===== src/rtl/jtkicker_pkg.sv =====
// Shared types and default widths for the jtkicker object ROM path.
package jtkicker_pkg;

  localparam int unsigned OBJ_AW   = 13;
  localparam int unsigned SDRAM_AW = 22;

  typedef enum logic [1:0] {
    IDLE = 2'd0,
    REQ  = 2'd1,
    LO   = 2'd2,
    HI   = 2'd3
  } objrom_st_t;

endpackage


===== src/rtl/jtkicker_objrom_slot.sv =====
// Object ROM fetch slot: serves 32-bit renderer reads from two 16-bit SDRAM
// words, with a single-entry hit register to skip repeated fetches.
module jtkicker_objrom_slot
  import jtkicker_pkg::*;
#(
  parameter int unsigned AW     = OBJ_AW,
  parameter int unsigned SDW    = SDRAM_AW,
  parameter int unsigned OFFSET = 0
) (
  input  logic           rst,
  input  logic           clk,
  input  logic [AW-1:0]  rom_addr,
  input  logic           rom_cs,
  output logic           rom_ok,
  output logic [31:0]    rom_data,
  output logic [SDW-1:0] sdram_addr,
  output logic           sdram_req,
  input  logic           sdram_ack,
  input  logic           data_rdy,
  input  logic [15:0]    sdram_din
);

  objrom_st_t    st_q, st_d;
  logic [AW-1:0] cache_addr_q, cache_addr_d;
  logic          cache_ok_q, cache_ok_d;
  logic [AW-1:0] fetch_addr_q, fetch_addr_d;
  logic [31:0]   rom_data_q, rom_data_d;
  logic          req_q, req_d;
  logic          hit;

  assign hit        = cache_ok_q && (cache_addr_q == rom_addr);
  assign rom_ok     = rom_cs && hit;
  assign rom_data   = rom_data_q;
  assign sdram_req  = req_q;
  // Each 32-bit client word spans two SDRAM words; overflow wraps silently.
  assign sdram_addr = SDW'(OFFSET) + SDW'({fetch_addr_q, 1'b0});

  always_ff @(posedge clk or posedge rst) begin
    if (rst) begin
      st_q         <= IDLE;
      cache_addr_q <= '0;
      cache_ok_q   <= 1'b0;
      fetch_addr_q <= '0;
      rom_data_q   <= '0;
      req_q        <= 1'b0;
    end else begin
      st_q         <= st_d;
      cache_addr_q <= cache_addr_d;
      cache_ok_q   <= cache_ok_d;
      fetch_addr_q <= fetch_addr_d;
      rom_data_q   <= rom_data_d;
      req_q        <= req_d;
    end
  end

  always_comb begin
    st_d         = st_q;
    cache_addr_d = cache_addr_q;
    cache_ok_d   = cache_ok_q;
    fetch_addr_d = fetch_addr_q;
    rom_data_d   = rom_data_q;
    req_d        = req_q;
    case (st_q)
      IDLE: begin
        if (rom_cs && !hit) begin
          fetch_addr_d = rom_addr;
          cache_ok_d   = 1'b0;
          req_d        = 1'b1;
          st_d         = REQ;
        end
      end
      REQ: begin
        if (sdram_ack) begin
          req_d = 1'b0;
          st_d  = LO;
        end
      end
      LO: begin
        if (data_rdy) begin
          rom_data_d[15:0] = sdram_din;
          st_d             = HI;
        end
      end
      HI: begin
        // Only validate the entry if the client still wants this address.
        if (data_rdy) begin
          rom_data_d[31:16] = sdram_din;
          cache_addr_d      = fetch_addr_q;
          cache_ok_d        = (rom_addr == fetch_addr_q);
          st_d              = IDLE;
        end
      end
      default: st_d = IDLE;
    endcase
  end

endmodule

===== config.mk =====
export PLATFORM = asap7
export DESIGN_NAME = jtkicker_objrom_slot
export DESIGN_NICKNAME = d
export VERILOG_FILES = /design/src/rtl/jtkicker_pkg.sv /design/src/rtl/jtkicker_objrom_slot.sv
export SDC_FILE = /design/constraint.sdc
export NUM_CORES = 1
export LEC_CHECK = 0
export BUFFER_PORTS_ARGS = -buffer_cell BUFx4_ASAP7_75t_R
export CORE_UTILIZATION = 30
export CORNER = WC
export DETAILED_ROUTE_END_ITERATION = 6
export SLEW_MARGIN = 30
export SYNTH_ARGS = -nofsm -noshare
export SYNTH_HDL_FRONTEND = slang
export SYNTH_SLANG_ARGS = --single-unit

===== constraint.sdc =====
# times in ps, capacitances in fF
create_clock -name clk -period 589 [get_ports clk]
set_input_delay 58.9 -clock clk [delete_from_list [all_inputs] [get_ports clk]]
set_output_delay 58.9 -clock clk [all_outputs]
set_load 1 [all_outputs]

# Yosys cells after proc, flatten, opt, wreduce, memory -nomap -nowiden
# Index checks and enable logic that the tools add are counted.
dict set report classes {
  muxes 11
  n_reduce_logical 13
  bitwise_logic 0
  n_addsub 0
  multipliers 0
  div 0
  eq_ne 9
  order_cmp 0
  n_shift 0
}
# cell count
set op_table {}
lappend op_table {{13-bit == test} 2}
lappend op_table {{2-bit 2-to-1 mux} 4}
lappend op_table {{2-bit != test, second input constant} 4}
lappend op_table {{2-bit case mux with 4 select lines} 1}
lappend op_table {{2-bit AND reduction} 3}
lappend op_table {{3-bit AND reduction} 2}
lappend op_table {{2-bit == test, second input constant} 2}
lappend op_table {{1-bit 2-to-1 mux} 4}
lappend op_table {{1-bit case mux with 2 select lines} 2}
lappend op_table {{4-bit AND reduction} 1}
lappend op_table {{2-bit nonzero test} 2}
lappend op_table {{1-bit logical AND} 3}
lappend op_table {{2-bit by 1-bit == test with 1-bit output, second input constant} 1}
lappend op_table {{2-bit logical NOT} 1}
lappend op_table {{1-bit logical NOT} 1}
dict set report word_totals {
  rom_bits 0
  memories 0
  ram_bits 0
  reg_bits 62
  in_bits 34
  latchBits 0
}

# Logic depth before layout (Yosys ltp)
# Gate-level depths: netlist of run 1.
dict set report depth {
  depth_word 6
  depth_mapped 7
}

# Least setup slack after synthesis of run 1
# OpenSTA, ideal clock, no wires.
dict set report synth_path {
  path_type {flip-flop to flip-flop}
  startpoint {register cache_addr_q[5]}
  endpoint {register fetch_addr_q[0]}
  slack_ps 149.0
  required_ps 555.0
  stages_incl_launch_ff 8
  setup_time_ps 34.0
  t_arrival_ps 406.0
  path_cell_list {DFFASRHQNx1 -> AO22x1 -> OR5x1 -> OR4x1 -> BUFx6f -> NAND2x2 -> BUFx12f -> OA21x2}
}
dict set report synth_between {
  elab_chain_cells 5
}
# item line_no
set synth_lines {}
lappend synth_lines {{from (decl)} jtkicker_objrom_slot.sv:24} ;# logic [AW-1:0] cache_addr_q, cache_addr_d;
lappend synth_lines {{from (signal assigned)} jtkicker_objrom_slot.sv:48} ;# cache_addr_q <= cache_addr_d;
lappend synth_lines {{13-bit == test} jtkicker_objrom_slot.sv:31} ;# assign hit = cache_ok_q && (cache_addr_q == rom_addr);
lappend synth_lines {{1-bit logical AND} jtkicker_objrom_slot.sv:31}
lappend synth_lines {{1-bit logical NOT} jtkicker_objrom_slot.sv:65} ;# if (rom_cs && !hit) begin
lappend synth_lines {{1-bit logical AND} jtkicker_objrom_slot.sv:65}
lappend synth_lines {{2-bit AND reduction (no source line)} n/a}
lappend synth_lines {{to (signal assigned)} jtkicker_objrom_slot.sv:50} ;# fetch_addr_q <= fetch_addr_d;
lappend synth_lines {{to (decl)} jtkicker_objrom_slot.sv:26} ;# logic [AW-1:0] fetch_addr_q, fetch_addr_d;
# Every way passes these cells.
# A chain may end at the register's enable or synchronous reset.

# Worst setup path in the final report of run 1
dict set report layout_path {
  startpoint {register cache_addr_q[5]}
  endpoint {output port rom_ok}
}
dict set report layout_between {
  elab_chain_cells 3
}
# item line_no
set layout_lines {}
lappend layout_lines {{13-bit == test} jtkicker_objrom_slot.sv:31}
lappend layout_lines {{1-bit logical AND} jtkicker_objrom_slot.sv:31}
lappend layout_lines {{1-bit logical AND} jtkicker_objrom_slot.sv:32} ;# assign rom_ok = rom_cs && hit;
lappend layout_lines {{to (decl)} jtkicker_objrom_slot.sv:14} ;# output logic rom_ok,
# Every way passes these cells.

==> results.toml, run 1 <==
[drt]
m2_length_um = 426
m3_length_um = 440
drt-pass1-iter-count = 3
remaining_drc_errors = 0
wl_per_cell_um = 1.76
wl_um = 979
drtIter0Drc = 37
wl_m4_um = 72
vias = 3188
avgViaCountPerCell = 5.74
antenna_left = 0

[run]
maxCapViolCount = 0

[critical_path]
critPathMaxStageDelay_ps = 110
critical_path_class = "flip-flop to primary output"
cp_data_required_time_ps = 530
worstPathArrival_ps = 507
crit_path_start = "cache_addr_q[5]"
start_kind = "flip-flop"
cpMaxStageDelayCell = "DFFASRHQNx1"
r2r_start = "cache_addr_q[5]"
setup.worst_path.end_class = "primary output"
cp_max_fo = 12
path_cells = "AO22x1 > OR5x1 > OR4x2 > NOR2x1 > BUFx4"

[timing]
maxSlewViolCount = 0
hold_violations = 0
maxSlewHeadroom = 0.385
finalSetupViolCount = 0
fin_crit_sh = 0.960
tightest_slew_ps = 197
fmax_ghz = 1.77
fin_skew_ps = 5.71
rsz0062_at_grt = "false"
tns_ps = 0
period_needed_ps = 566

[floorplan]
dieHeight_um = 14.3
die-area_um2 = 206
initial_core_util = 0.306
num_io_pins = 90
die_w_um = 14.3
core_um2 = 150
rows = 45

[yosys]
avgSynthCellArea_um2 = 0.147
yosysTopAreaCell = "DFFASRHQNx1"
synth_top_cell_area_share = 0.514
synthCells = 311
synth_area_leaders = "DFFASRHQNx1 (51%), OA21x2 (14%), NAND2x1 (5.7%), INVx1 (5.3%), XNOR2x2 (3.5%)"
synthMostInstantiatedCell = "DFFASRHQNx1"
ys_seq_elements = 62
synth_common_cells = "DFFASRHQNx1 (62), OA21x2 (61), INVx1 (55), NAND2x1 (30), BUFx2 (19)"
syn_area_um2 = 45.7
synth-main-ff-cell = "DFFASRHQNx1"
ys_warn_count = 1
synthArstFlopShare = 1.00
yosysSeqAreaShare = 0.514
synthDistinctLibCells = 28

[grt]
grt.overflow.total = 0
grt_pass1_vias = 3008
grt_pass1_wl_um = 1560
grt_max_degree = 33
track_usage = 0.0596

[final_layout]
drive_gt1_frac = 0.447
nets = 494
antenna_cells = 0
syn_to_final_growth_pct = 33.9
final_cells = 555

[clock_tree]
cts_tree = "built"
clockBufferDepth = 2
clkLatencyLatePin_ps = 90
postCtsSetupBuffers = 0
clkSinkCount = 62
clockRootBuffer = "BUFx4"
cts_buffers = 9
htreeDepth = 3
clk_pin_slew_worst_paths_ps = 31

[pwr]
power_density_mw_per_mm2 = 9080
leakagePower_nw = 584
vdd_drop_max_mv = 1.55

[min_path]
hp-start = "sdram_din[0]"
worstHoldPathType = "input port to flip-flop"

[placed_design]
dp.cells = 538
hpwlAfterDp_um = 742
place_congestion = 0.548
port_buffers = 80

[outcome]
status = "completed"
==> layout make-up <==
type,count,area (um2)
tie cells,71,3.11
flip-flops and latches,62,23.5
repair buffers,91,9.55
well taps,90,2.62
fillers,775,88.4
inverters,55,2.43
clock buffers,16,2.19
multi-input cells,170,17.8
==> per-layer routing <==
layer / track usage / vias to the layer above / share of wire
M5: 0.0250 / 0 / 0.040
M4: 0.0215 / 47 / 0.074
M6: 0 / 0 / 0
M3: 0.107 / 159 / 0.45
M7: 0 / - / 0
M1: - / 1198 / -
M2: 0.141 / 1784 / 0.44
==> cells in the final DEF, fill, tap and decap left out, types with 3 or more instances in the layout <==
cell type,netlist,final
XNOR2x2,10,10
TIEHIx1,1,62
INVx1,55,54
BUFx4,0,89
BUFx3,0,4
BUFx10,0,5
DFFASRHQNx1,62,62
BUFx2,19,4
NAND2x1,30,30
AO21x1,17,17
AOI22x1,3,3
OR2x2,16,16
AND3x1,4,4
XOR2x2,10,10
NOR2x1,4,4
TIELOx1,1,9
OA21x2,61,61
==> metrics by stage <==
stage                      util  power [mW]  setup slack [ps]  cell area (um2)  hold slack [ps]
after floorplan               -       0.383               149             48.7             73.7
after global placement    0.388       0.466              80.0             58.1             86.8
after detailed placement  0.394       0.471              73.4             58.9             86.0
after CTS                 0.409       0.561              2.29             61.2             9.20
after global routing      0.409       0.579              8.33             61.2             4.82
final                     0.409       0.556              23.4             61.2             13.0
==> report_power, final <==
group | internal [mW] | total [mW] | switching [mW]
sequential | 0.172 | 0.204 | 0.0313
clock | 0.0548 | 0.0893 | 0.0344
combinational | 0.164 | 0.263 | 0.0990
total | 0.391 | 0.556 | 0.165
==> worst paths after layout <==
path / to / slack (ps) / depth (start not counted)
max: rom_ok / 23 / 5
min: rom_data[0] / 13 / 2
max reg2reg: fetch_addr_q[4] / 91 / 5
min reg2reg: sdram_req / 85 / 1
max in group asynchronous: cache_addr_q[3] / 431 / 5
min in group asynchronous: rom_data[25] / 18 / 3
==> flip-flops by register name, indices dropped and copies added (netlist names) <==
signal and flops:
rom_data 32, cache_ok_q 1, st_q 2, fetch_addr_q 13, cache_addr_q 13, sdram_req 1
==> critical path: cells and delay by family (launching register included) <==
| family | cells | cell delay (ps) |
|---|---|---|
| AOI/OAI and AO/OA | 1 | 52 |
| and+or+nand+nor | 3 | 210 |
| DFF | 1 | 110 |
| buffers and inverters | 1 | 44 |
==> timing repair <==
item                                    4_1_cts  5_1_grt
endpoints found under the setup margin        0        1
hold buffers                                  1        0
hold endpoints to repair                      9        0
gates resized for setup                       0        1
==> cells by family after synthesis <==
family / Yosys count / synth area share
xor gates and xnor gates: 20 / 0.0702
buffers and inverters: 77 / 0.0944
DFF: 62 / 0.514
and+or+nand+nor: 65 / 0.129
other: 2 / 0.00191
AOI/OAI and AO/OA: 85 / 0.191
Note: power is estimated with default switching activity, not from simulation.
==> inputs of run 2 (changes only) <==
- ABC_CLOCK_PERIOD_IN_PS: not set -> 589
- CTS_BUF_LIST: not set -> BUFx2_ASAP7_75t_R BUFx4_ASAP7_75t_R BUFx8_ASAP7_75t_R
==> run 2 against run 1 <==
Flip-flop and latch count did not move. Sequential power barely moved. Final area fell by 1.2%. Critical path type unchanged.
==> results.toml, run 2 (synthesis gave the netlist of run 1 again) <==
[timing]
fmax_ghz = 1.77
tightest_slew_ps = 196
finalSetupViolCount = 0
hold_violations = 0
period_needed_ps = 566
hold-worst-slack_ps = 13.0
fin_crit_sh = 0.960
maxSlewHeadroom = 0.388
rsz0062_at_grt = "false"
maxSlewViolCount = 0
tns_ps = 0
fin_skew_ps = 5.25

[final_layout]
nets = 494
layout_common_cells = "BUFx4 (89), DFFASRHQNx1 (62), TIEHIx1 (62)"
syn_to_final_growth_pct = 32.3
final_common_cell = "BUFx4"
drive_gt1_frac = 0.447
antenna_cells = 0
largest_reg_flops = 32

[clock_tree]
htreeDepth = 3
cts_buffers = 9
clk_pin_slew_worst_paths_ps = 31
clkSinkCount = 62
clockBufferDepth = 2
clkLatencyLatePin_ps = 89
cts_tree = "built"
postCtsSetupBuffers = 0
clockRootBuffer = "BUFx4"

[critical_path]
setup.worst_path.end_class = "primary output"
cpMaxStageDelayCell = "DFFASRHQNx1"
path_cells = "AO22x1 > OR5x1 > OR4x2 > NOR2x1 > BUFx4"
cp_data_required_time_ps = 530
start_kind = "flip-flop"
cp_max_fo = 12
worstPathArrival_ps = 507
critPathMaxStageDelay_ps = 110
critical_path_class = "flip-flop to primary output"
r2r_cells = 5

[min_path]
worstHoldPathType = "input port to flip-flop"
holdPathStages = 2

[pwr]
vdd_drop_max_mv = 1.56
leakagePower_nw = 567
power_density_mw_per_mm2 = 8760

[floorplan]
dieHeight_um = 14.3
rows = 45
num_io_pins = 90
die_w_um = 14.3
die-area_um2 = 206
core_um2 = 150
initial_core_util = 0.306

[grt]
grt_max_degree = 33
track_usage = 0.0598
grt.overflow.total = 0
grt_pass1_wl_um = 1560
grt_pass1_vias = 3017

[drt]
avgViaCountPerCell = 5.74
remaining_drc_errors = 0
wl_um = 978
vias = 3188
drt-pass1-iter-count = 3
wl_per_cell_um = 1.76
highest_layer = "M5"
m2_length_um = 426
drtIter0Drc = 38
m3_length_um = 439
wl_m4_um = 73
antenna_left = 0

[placed_design]
hpwlAfterDp_um = 742
port_buffers = 80
place_congestion = 0.548

[outcome]
status = "completed"

[run]
maxCapViolCount = 0
## run 2: changes by cell type in the layout (fill, tap and decap cells not counted)
cell | before | now
INVx2 | 0 | 5
BUFx10 | 5 | 0
## run 2: critical path, delay by kind of cell, from the launching register on
| kind | cells | cell delay (ps) |
|---|---|---|
| buf+inv | 1 | 44 |
| compound gates | 1 | 52 |
| simple gates | 3 | 210 |
| flops | 1 | 110 |
## run 2: timing repair
item / 4_1_cts / 5_1_grt
hold endpoints to repair: 9 / 0
hold buffers: 1 / 0
resized for setup: 0 / 1
setup endpoints to repair: 0 / 1
## run 2: power by group
| group | switching [mW] | internal (mW) | total, mW | leakage (nW) |
|---|---|---|---|---|
| sequential | 0.0313 | 0.172 | 0.204 | 165 |
| clock | 0.0340 | 0.0289 | 0.0629 | 22.6 |
| combinational | 0.0989 | 0.164 | 0.263 | 378 |
## run 2: worst paths after layout
check                                      from              end  slack (ps)
worst max-delay path            cache_addr_q[5]           rom_ok          23
worst min-delay path               sdram_din[0]      rom_data[0]          13
worst max register to register  cache_addr_q[5]  fetch_addr_q[4]          92
worst min register to register        sdram_req        sdram_req          85
max in group asynchronous                   rst  cache_addr_q[2]         430
min in group asynchronous                   rst     rom_data[26]          18
## run 2: layout make-up
| cell class | instances | area, um2 |
|---|---|---|
| Fill cell | 770 | 89.1 |
| Sequential cell | 62 | 23.5 |
| Multi-Input combinational cell | 170 | 17.8 |
| Timing Repair Buffer | 91 | 9.55 |
| Tie cell | 71 | 3.11 |
| Tap cell | 90 | 2.62 |
| Inverter | 55 | 2.43 |
| Clock buffer | 11 | 1.17 |
| Clock inverter | 5 | 0.292 |
## run 2: per-stage QoR
| step | area [um2] | util | setup WS [ps] | cells | total power [mW] |
|---|---|---|---|---|---|
| 3_3_place_gp | 58.1 | 0.388 | 80.0 | 533 | 0.466 |
| 3_5_place_dp | 58.9 | 0.394 | 73.4 | 538 | 0.471 |
| 5_1_grt | 60.5 | 0.404 | 8.04 | 555 | 0.553 |
| 2_1_floorplan | 48.7 | - | 149 | 380 | 0.383 |
| 4_1_cts | 60.5 | 0.404 | 2.29 | 555 | 0.535 |
| 6_report | 60.5 | 0.404 | 23.4 | 555 | 0.530 |
## run 2: layer usage
metal / GRT usage / up-vias
M2: 0.141 / 1785
M4: 0.0215 / 48
M1: - / 1198
M6: 0 / 0
M7: 0 / -
M5: 0.0252 / 0
M3: 0.108 / 157
==> inputs of run 3 (changes only) <==
--- a/config.mk
+++ b/config.mk
@@ -7,2 +7,3 @@
 export LEC_CHECK = 0
+export ABC_AREA = 1
 export ABC_CLOCK_PERIOD_IN_PS = 589
==> constraint.sdc (replaced) <==
# times in ps, capacitances in fF
create_clock -name clk -period 589 [get_ports clk]
set_input_delay 117.8 -clock clk [delete_from_list [all_inputs] [get_ports clk]]
set_output_delay 117.8 -clock clk [all_outputs]
set_load 1 [all_outputs]
==> run 3 against run 2 <==
Power down 3.7%. Register-to-register slack better by 42 ps. Core utilization down 0.74 points. Non-clock buffer count down 4.
==> results.toml, run 3 <==
[yosys]
synth_xor_area_frac = 0.0407
synthDistinctLibCells = 29
synth_compound_area_frac = 0.162
synthAdderAreaFrac = 0
yosysTopAreaCell = "DFFASRHQNx1"
synth_comb_area_leader = "simple AND/OR/NAND/NOR gates"
ys_warn_count = 1
syn_area_um2 = 47.7
synth_common_cells = "INVx1 (64), DFFASRHQNx1 (62), NAND2x1 (42), AO21x1 (32), NOR2x1 (30)"
synth_top_cell_area_share = 0.493
synthMostInstantiatedCell = "INVx1"
synthArstFlopShare = 1.00
avgSynthCellArea_um2 = 0.139
yosysSeqAreaShare = 0.493
synthCells = 342
ys_seq_elements = 62
synth-main-ff-cell = "DFFASRHQNx1"
synth_area_leaders = "DFFASRHQNx1 (49%), NAND2x1 (7.7%), AO21x1 (5.9%), INVx1 (5.9%), NOR2x1 (5.5%)"
synthSimpleGateAreaFrac = 0.202

[drt]
avgViaCountPerCell = 5.70
vias = 3328
drtIter0Drc = 80
m3_length_um = 467
m2_length_um = 390
wl_per_cell_um = 1.71
wl_m4_um = 105
wl_um = 998
remaining_drc_errors = 0
antenna_left = 0
drt-pass1-iter-count = 3

[timing]
hold_violations = 0
maxSlewHeadroom = 0.515
finalSetupViolCount = 0
tns_ps = 0
period_needed_ps = 519
rsz0062_at_grt = "false"
tightest_slew_ps = 155
fmax_ghz = 1.93
maxSlewViolCount = 0
fin_skew_ps = 5.80
fin_crit_sh = 0.882

[clock_tree]
htreeDepth = 3
clockRootBuffer = "BUFx4"
clk_pin_slew_worst_paths_ps = 33
cts_hold_buf = 0
clkSinkCount = 62
ctsResizeCount = 0
clkLatencyLatePin_ps = 92
clockBufferDepth = 2
cts_buffers = 9
cts_tree = "built"
postCtsSetupBuffers = 0

[final_layout]
n_fill_cell = 809
nets = 521
syn_to_final_growth_pct = 30.1
largest_reg_flops = 32
drive_gt1_frac = 0.289
layout_common_cells = "BUFx4 (89), INVx1 (63), DFFASRHQNx1 (62), TIEHIx1 (62), NAND2x1 (42)"
final_common_cell = "BUFx4"
antenna_cells = 0

[critical_path]
critical_path_class = "flip-flop to primary output"
worstPathArrival_ps = 402
r2r_cells = 5
critical_path.most_common_cell = "NOR2x1"
r2r-end = "cache_ok_q"
cp_max_fo = 3
endpoint = "rom_ok"
path_cells = "NOR2x1 > NOR2x1 > NAND2x1 > NOR2x1 > NAND2x2 > NOR3x1 > BUFx4"
start_kind = "flip-flop"
r2r_slack_ps = 134
critPathMaxStageDelay_ps = 118
crit_path_start = "cache_addr_q[2]"
cpMaxStageDelayCell = "DFFASRHQNx1"
setup.worst_path.end_class = "primary output"
r2r_start = "st_q[0]"
cp_data_required_time_ps = 471

[grt]
grt_max_degree = 47
grt.overflow.total = 0
track_usage = 0.0607
grt_pass1_vias = 3173
grt_pass1_wl_um = 1620

[floorplan]
num_io_pins = 90
dieHeight_um = 14.6
rows = 46
die_w_um = 14.6
die-area_um2 = 213
core_um2 = 156
initial_core_util = 0.305

[placed_design]
hpwlAfterDp_um = 741
port_buffers = 80
place_congestion = 0.532

[pwr]
leakagePower_nw = 566
seqPwrFrac = 0.384
power_density_mw_per_mm2 = 8220
p_int_mw = 0.327
vdd_drop_max_mv = 1.50
power_switching_mw = 0.182
switching_share = 0.358
p_total_mw = 0.510
share_comb_of_total_power = 0.492
share_clk_of_total_power = 0.124

[min_path]
worstHoldPathType = "input port to async pin"

[outcome]
status = "completed"

[run]
maxCapViolCount = 0
==> run 3: cell count changes in the layout (fill, tap and decap cells not counted), moves of 3 or more <==
cell / before / now
AND2x2: 1 / 4
AND3x1: 4 / 16
AO21x1: 17 / 32
INVx1: 54 / 63
NAND2x1: 30 / 42
NOR2x1: 4 / 30
OA21x2: 61 / 17
OAI21x1: 1 / 17
OR2x2: 16 / 0
XNOR2x2: 10 / 4
XOR2x2: 10 / 7
==> run 3: how the worst min path moves through the flow <==
| stage | to | slack (ps) | depth (start not counted) |
|---|---|---|---|
| global route | rom_data[31] | 38 | 2 |
| detailed placement | rom_data[21] | 102 | 2 |
| finish | rom_data[31] | 47 | 2 |
| global placement | rom_data[18] | 102 | 2 |
| CTS | st_q[1] | 63 | 3 |
| floorplan | rom_data[0] | 100 | 2 |
==> run 3: routing by layer <==
layer  up-vias  global-route usage  share of wire
M4          42              0.0338           0.11
M6           0                   0              0
M5           0              0.0189          0.034
M1        1266                   -              -
M7           -                   0              0
M3         170               0.114           0.47
M2        1850               0.131           0.39
==> run 3: power groups by stage <==
stage | sequential (mW) | combinational [mW] | clock, mW
2_1_floorplan | 0.195 | 0.176 | 0
3_3_place_gp | 0.198 | 0.251 | 0
3_5_place_dp | 0.199 | 0.253 | 0
4_1_cts | 0.196 | 0.254 | 0.0648
5_1_grt | 0.199 | 0.267 | 0.0680
6_report | 0.196 | 0.251 | 0.0631
==> run 3: critical path: cells and delay by family (launching register included) <==
kind                   cells  cell delay, ps
AND/OR/NAND/NOR            6             145
flip-flops                 1             118
buffers and inverters      1              47
==> run 3: cell families (layout without fill, tap and decap cells) <==
group	after synthesis	after routing
AOI/OAI and AO/OA	75	75
xor gates and xnor gates	12	12
buffers and inverters	87	168
DFF	62	62
other	2	71
and+or+nand+nor	104	104
==> run 3: through the flow <==
stage	cells	hold slack [ps]	worst slack, ps	utilization	instance area (um2)
floorplan	411	100	191	-	50.7
global placement	566	102	117	0.385	60.1
detailed placement	566	102	115	0.385	60.1
CTS	582	62.9	59.9	0.394	61.6
global route	584	38.1	39.9	0.397	62.0
finish	584	46.9	69.5	0.397	62.0
==> run 3: final cells by class <==
class,instances,area [um2],area share
Clock buffer,10,0.991,0.0160
Clock inverter,6,0.452,0.00729
Inverter,65,2.90,0.0468
Multi-Input combinational cell,191,19.3,0.312
Sequential cell,62,23.5,0.379
Tap cell,92,2.68,0.0432
Tie cell,71,3.11,0.0501
Timing Repair Buffer,87,9.07,0.146
